==> src/rtl/key_debouncer.sv <==
// key_debouncer: synchronises active-low push-buttons into CLOCK_50 and
// rejects contact bounce with a per-key stability counter.
//
// Ports:
//   CLOCK_50    in   system clock, rising edge
//   Reset       in   synchronous active-high reset
//   KEY         in   raw asynchronous keys, active-low (0 = pressed)
//   Key_Down    out  debounced pressed level, active-high
//   Key_Press   out  one-cycle strobe per accepted press (and per repeat)
//   Key_Release out  one-cycle strobe per accepted release
//
// Optional feature: define KEY_REPEAT_EN to enable auto-repeat Key_Press
// strobes while a key stays held (HOLD_CYCLES first delay, REPEAT_CYCLES
// period). Undefined: one Key_Press per press, no hold-counter logic.

module key_debouncer #(
  parameter int unsigned NUM_KEYS        = 3,
  parameter int unsigned DEBOUNCE_CYCLES = 1000000,
  parameter int unsigned HOLD_CYCLES     = 25000000,
  parameter int unsigned REPEAT_CYCLES   = 5000000
) (
  input  logic                CLOCK_50,
  input  logic                Reset,
  input  logic [NUM_KEYS-1:0] KEY,
  output logic [NUM_KEYS-1:0] Key_Down,
  output logic [NUM_KEYS-1:0] Key_Press,
  output logic [NUM_KEYS-1:0] Key_Release
);

  localparam int unsigned MAX_DH     = (DEBOUNCE_CYCLES > HOLD_CYCLES) ? DEBOUNCE_CYCLES : HOLD_CYCLES;
  localparam int unsigned MAX_CYCLES = (MAX_DH > REPEAT_CYCLES) ? MAX_DH : REPEAT_CYCLES;
  localparam int unsigned CNT_W      = $clog2(MAX_CYCLES + 1);

  localparam logic [CNT_W-1:0] DB_LAST = CNT_W'(DEBOUNCE_CYCLES - 1);
`ifdef KEY_REPEAT_EN
  localparam logic [CNT_W-1:0] HOLD_LAST = CNT_W'(HOLD_CYCLES - 1);
  localparam logic [CNT_W-1:0] REP_LAST  = CNT_W'(REPEAT_CYCLES - 1);
`endif

  typedef enum logic [1:0] {
    RELEASED     = 2'd0,
    PRESS_PEND   = 2'd1,
    HELD         = 2'd2,
    RELEASE_PEND = 2'd3
  } key_state_t;

  // Two-flop synchroniser; preset to released so reset never looks like a press
  logic [NUM_KEYS-1:0] sync1;
  logic [NUM_KEYS-1:0] sync2;

  always_ff @(posedge CLOCK_50) begin
    if (Reset) begin
      sync1 <= '1;
      sync2 <= '1;
    end else begin
      sync1 <= KEY;
      sync2 <= sync1;
    end
  end

  for (genvar k = 0; k < NUM_KEYS; k++) begin : g_key
    key_state_t       state, state_nxt;
    logic [CNT_W-1:0] cnt, cnt_nxt;
    logic             down_q, down_nxt;
    logic             press_q, press_nxt;
    logic             release_q, release_nxt;
    logic             sample;
    logic             repeat_fire_c;

    assign sample = ~sync2[k];

`ifdef KEY_REPEAT_EN
    logic [CNT_W-1:0] hold_cnt, hold_cnt_nxt;
    logic             repeating, repeating_nxt;

    // Hold timer: runs only while HELD with the key still down; first fire
    // after HOLD_CYCLES, then every REPEAT_CYCLES
    always_comb begin
      hold_cnt_nxt  = '0;
      repeating_nxt = 1'b0;
      repeat_fire_c = 1'b0;
      if (state == HELD && sample) begin
        if ((!repeating && hold_cnt == HOLD_LAST) || (repeating && hold_cnt == REP_LAST)) begin
          repeat_fire_c = 1'b1;
          repeating_nxt = 1'b1;
        end else begin
          hold_cnt_nxt  = hold_cnt + CNT_W'(1);
          repeating_nxt = repeating;
        end
      end
    end

    always_ff @(posedge CLOCK_50) begin
      if (Reset) begin
        hold_cnt  <= '0;
        repeating <= 1'b0;
      end else begin
        hold_cnt  <= hold_cnt_nxt;
        repeating <= repeating_nxt;
      end
    end
`else
    assign repeat_fire_c = 1'b0;
`endif

    // Debounce FSM next-state and strobe generation
    always_comb begin
      state_nxt   = state;
      cnt_nxt     = cnt;
      down_nxt    = down_q;
      press_nxt   = 1'b0;
      release_nxt = 1'b0;
      case (state)
        RELEASED: begin
          cnt_nxt = '0;
          if (sample) begin
            state_nxt = PRESS_PEND;
            cnt_nxt   = CNT_W'(1);
          end
        end
        PRESS_PEND: begin
          if (!sample) begin
            state_nxt = RELEASED;
            cnt_nxt   = '0;
          end else if (cnt == DB_LAST) begin
            state_nxt = HELD;
            cnt_nxt   = '0;
            down_nxt  = 1'b1;
            press_nxt = 1'b1;
          end else begin
            cnt_nxt = cnt + CNT_W'(1);
          end
        end
        HELD: begin
          cnt_nxt = '0;
          if (!sample) begin
            state_nxt = RELEASE_PEND;
            cnt_nxt   = CNT_W'(1);
          end else begin
            press_nxt = repeat_fire_c;
          end
        end
        RELEASE_PEND: begin
          if (sample) begin
            state_nxt = HELD;
            cnt_nxt   = '0;
          end else if (cnt == DB_LAST) begin
            state_nxt   = RELEASED;
            cnt_nxt     = '0;
            down_nxt    = 1'b0;
            release_nxt = 1'b1;
          end else begin
            cnt_nxt = cnt + CNT_W'(1);
          end
        end
        default: begin
          state_nxt = RELEASED;
          cnt_nxt   = '0;
          down_nxt  = 1'b0;
        end
      endcase
    end

    always_ff @(posedge CLOCK_50) begin
      if (Reset) begin
        state     <= RELEASED;
        cnt       <= '0;
        down_q    <= 1'b0;
        press_q   <= 1'b0;
        release_q <= 1'b0;
      end else begin
        state     <= state_nxt;
        cnt       <= cnt_nxt;
        down_q    <= down_nxt;
        press_q   <= press_nxt;
        release_q <= release_nxt;
      end
    end

    assign Key_Down[k]    = down_q;
    assign Key_Press[k]   = press_q;
    assign Key_Release[k] = release_q;
  end

endmodule

==> config.mk <==
export PLATFORM = ihp-sg13g2
export DESIGN_NAME = key_debouncer
export DESIGN_NICKNAME = d
export VERILOG_FILES = /design/src/rtl/key_debouncer.sv
export SDC_FILE = /design/constraint.sdc
export NUM_CORES = 1
export LEC_CHECK = 0
export BUFFER_PORTS_ARGS = -buffer_cell sg13g2_buf_2
export CAP_MARGIN = 25
export CORE_MARGIN = 17
export CORE_UTILIZATION = 60
export CTS_CLUSTER_DIAMETER = 80
export CTS_CLUSTER_SIZE = 4
export DETAILED_ROUTE_END_ITERATION = 16
export GPL_ROUTABILITY_DRIVEN = 0
export GPL_TIMING_DRIVEN = 1
export PLACE_DENSITY = 0.92
export SYNTH_ARGS = -nofsm -noshare
export SYNTH_HDL_FRONTEND = slang
export SYNTH_SLANG_ARGS = --single-unit
export TNS_END_PERCENT = 20
==> constraint.sdc <==
create_clock -name CLOCK_50 -period 3.17 [get_ports CLOCK_50]
set_input_delay 0.317 -clock CLOCK_50 [delete_from_list [all_inputs] [get_ports CLOCK_50]]
set_output_delay 0.317 -clock CLOCK_50 [all_outputs]
set_load 0.05 [all_outputs]
==> results.tsv <==
metric	value	unit
status	finished, violations left	
violations	fanout limit	
critPathMaxFanout	8	
insertion_delay	0.33	ns
grt_pass1_vias	3520	
synth_top_area_share	55.0	%
stdcell_count	588	
synth_top_area_cell	dfrbpq_1	
min_period_over_period	45.5	%
ys_top_cells_by_count	96 x dfrbpq_1, 90 x nor2_1, 42 x xor2_1	
vias	3410	
grt_usage	7.35	%
worstMarginPinSlew	0.364	ns
final_nets	595	
worstHoldEndpoint	sync1[0]$_SDFF_PP1_	
holdCritPathClass	in2reg	
layout-drive-gt1-share	5.44	%
core	13900	sq um
n_antenna_cell	0	
die-area	23500	sq um
cts.path.max_buffers	2	
yosys-top-cells-area	dfrbpq_1 55%, nor2_1 7.6%, xor2_1 7.1%	
syn_inst	486	
htreeDepth	4	
ys_ff_latch	96	
io_pins	14	
area_growth_syn_to_layout	11.9	%
nWellTaps	0	
grt_max_degree	17	
maxCapViolations	0	
switching_power	0.312	mW
peakVddDrop	3.12	mV
ff2ff_setup_slack	1.73	ns
yosysSeqAreaShare	55.0	%
grt_use_metal2	20.1	%
worstSetupPathType	reg2reg	
seq_power_share	70.2	%
initial_utilization	61.3	%
viasPerCell	5.80	
whs	0.151	ns
cell_internal_pwr	2.03	mW
worst-r2r-cell-count	6	
drc	0	
hold_start	KEY[0]	
cp-end-kind	register	
grt_pass1_wl	20300	microns
ys.flop_type	dfrbpq_1	
cts_resized	0	
sw_frac_of_total	13.3	%
cts_tree	built	
fin_skew	0.00708	ns
cts.sink_count	96	
cts_hold_buffers	0	
dp.cells	571	
setup-tns-final	0	ns
clk_pin_slew_worst_paths	0.04	ns
routedWlPerCell	20.4	microns
nFillCells	609	
ant_nets	0	
rsz0062_at_grt	no	
clockRootBuffer	buf_4	
startpoint_type	register	
drtPass1Iterations	4	
p_clk_share	28.1	%
drv_fanout	1	
period_needed	1.44	ns
grt_use_metal3	10.3	%
p_comb_share	1.7	%
p_leak	323	nW
max_freq	694	MHz
use_metal4	0.155	%
cts_buffers	17	
rows	31	
drv_slew	0	
crit_arrival	1.65	ns
die_y	153	microns
timing.slew.headroom	85.5	%
io_buffer_count	13	
required	3.37	ns
finalHoldViolCount	0	
rr_startpoint	g_key[2].cnt[0]$_SDFF_PP0_	
post-cts-setup-buffer-count	0	
yosysWarnings	1	
reg2reg_to	g_key[2].cnt[19]$_SDFF_PP0_	
wirelength	12000	microns
synth_area	8550	sq um
dieWidth	153	microns
antenna_found_initial	0	
postSynthAreaPerCell	17.6	sq um
whs_path_depth	2	
synth_most_common_cell	dfrbpq_1	
dp_hpwl	9150	microns
busiest_layer	Metal2	
drt_iter0_markers	232	
setup_viol	0	
p_per_area	245	nW/um^2
synthDistinctLibCells	27	
grt.overflow.total	0	
[worst max-delay path, cell delays in order (launching register included)]
cell and delay (ns):
dfrbpq_1 0.24, nand4_1 0.27, nor4_2 0.23, buf_1 0.21, nand4_1 0.16, xor2_1 0.12, nor2_1 0.07
[layer usage]
layer / up-vias / share of wire [%] / wire (microns)
Metal1: 1789 / - / -
Metal2: 1539 / 57 / 6870
Metal3: 76 / 39 / 4710
Metal4: 6 / 3.1 / 371
Metal5: - / 0.37 / 44
[cell families (layout without fill, tap and decap cells)]
kind of cell              after synthesis  in the layout  share of synthesized area [%]
and+or+nand+nor                       246            246                           25.7
DFF                                    96             96                           55.0
xor gates and xnor gates               72             72                           12.2
buffers and inverters                  53             60                           4.33
AOI/OAI and AO/OA                      12             12                           1.40
muxes                                   6              6                           1.27
other                                   1             96                         0.0849
[cell usage in the layout (no fill, tap or decap)]
master | Yosys | final
a21o_1 | 3 | 3
nor4_2 | 1 | 1
a21oi_1 | 7 | 7
nor3_1 | 12 | 12
nand3_1 | 22 | 22
buf_8 | 1 | 16
and2_1 | 7 | 7
nand2b_1 | 5 | 5
nor2_1 | 90 | 90
buf_2 | 1 | 13
or2_1 | 10 | 10
buf_4 | 0 | 1
tiehi | 1 | 96
nor3_2 | 1 | 1
xnor2_1 | 30 | 30
nand4_1 | 26 | 26
o21ai_1 | 2 | 2
xor2_1 | 42 | 42
and3_1 | 5 | 5
nor2b_1 | 5 | 5
mux2_1 | 6 | 6
inv_1 | 18 | 18
and4_1 | 13 | 13
buf_1 | 33 | 12
nor4_1 | 15 | 15
nand2_1 | 33 | 33
or3_1 | 1 | 1
dfrbpq_1 | 96 | 96
[per-stage QoR]
step / worst slack [ns] / power [mW] / area [sq um] / util (%)
finish: 1.73 / 2.34 / 9560 / 68.6
detailed placement: 1.75 / 1.70 / 9170 / 65.8
global placement: 1.84 / 1.70 / 9170 / 65.8
floorplan: 1.91 / 1.69 / 9240 / -
global route: 1.58 / 2.41 / 9560 / 68.6
CTS: 1.73 / 2.35 / 9560 / 68.6
[layout make-up]
type | count | area [sq um] | share of cell area (%)
Multi-Input combinational cell | 336 | 3470 | 36.3
Sequential cell | 96 | 4700 | 49.2
Tie cell | 96 | 697 | 7.29
Clock buffer | 17 | 392 | 4.10
Timing Repair Buffer | 25 | 205 | 2.14
Inverter | 18 | 98.0 | 1.02
[worst max-delay path by stage]
stage | startpoint | to | slack [ns]
after floorplan | g_key[1].cnt[0]$_SDFF_PP0_ | g_key[1].down_q$_SDFFE_PP0P_ | 1.91
after global placement | Reset | g_key[2].cnt[17]$_SDFF_PP0_ | 1.84
after detailed placement | g_key[0].cnt[0]$_SDFF_PP0_ | g_key[0].down_q$_SDFFE_PP0P_ | 1.75
after CTS | g_key[0].cnt[0]$_SDFF_PP0_ | g_key[0].down_q$_SDFFE_PP0P_ | 1.73
after global routing | g_key[0].cnt[0]$_SDFF_PP0_ | g_key[0].down_q$_SDFFE_PP0P_ | 1.58
final | g_key[2].cnt[0]$_SDFF_PP0_ | g_key[2].cnt[19]$_SDFF_PP0_ | 1.73
[registers in the layout, indices dropped and copies added, names as in the netlist]
name / count
g_key.cnt: 75
sync2: 3
g_key.down_q: 3
sync1: 3
g_key.press_q: 3
g_key.state: 6
g_key.release_q: 3
[power by group through the flow]
| stage | Combinational (mW) | Clock (mW) | Sequential, mW |
|---|---|---|---|
| after detailed placement | 0.0362 | 0 | 1.66 |
| after CTS | 0.0365 | 0.671 | 1.64 |
| after floorplan | 0.0309 | 0 | 1.66 |
| final | 0.0393 | 0.658 | 1.64 |
| after global routing | 0.0441 | 0.720 | 1.64 |
| after global placement | 0.0346 | 0 | 1.66 |
(Power assumes the default switching activity.)
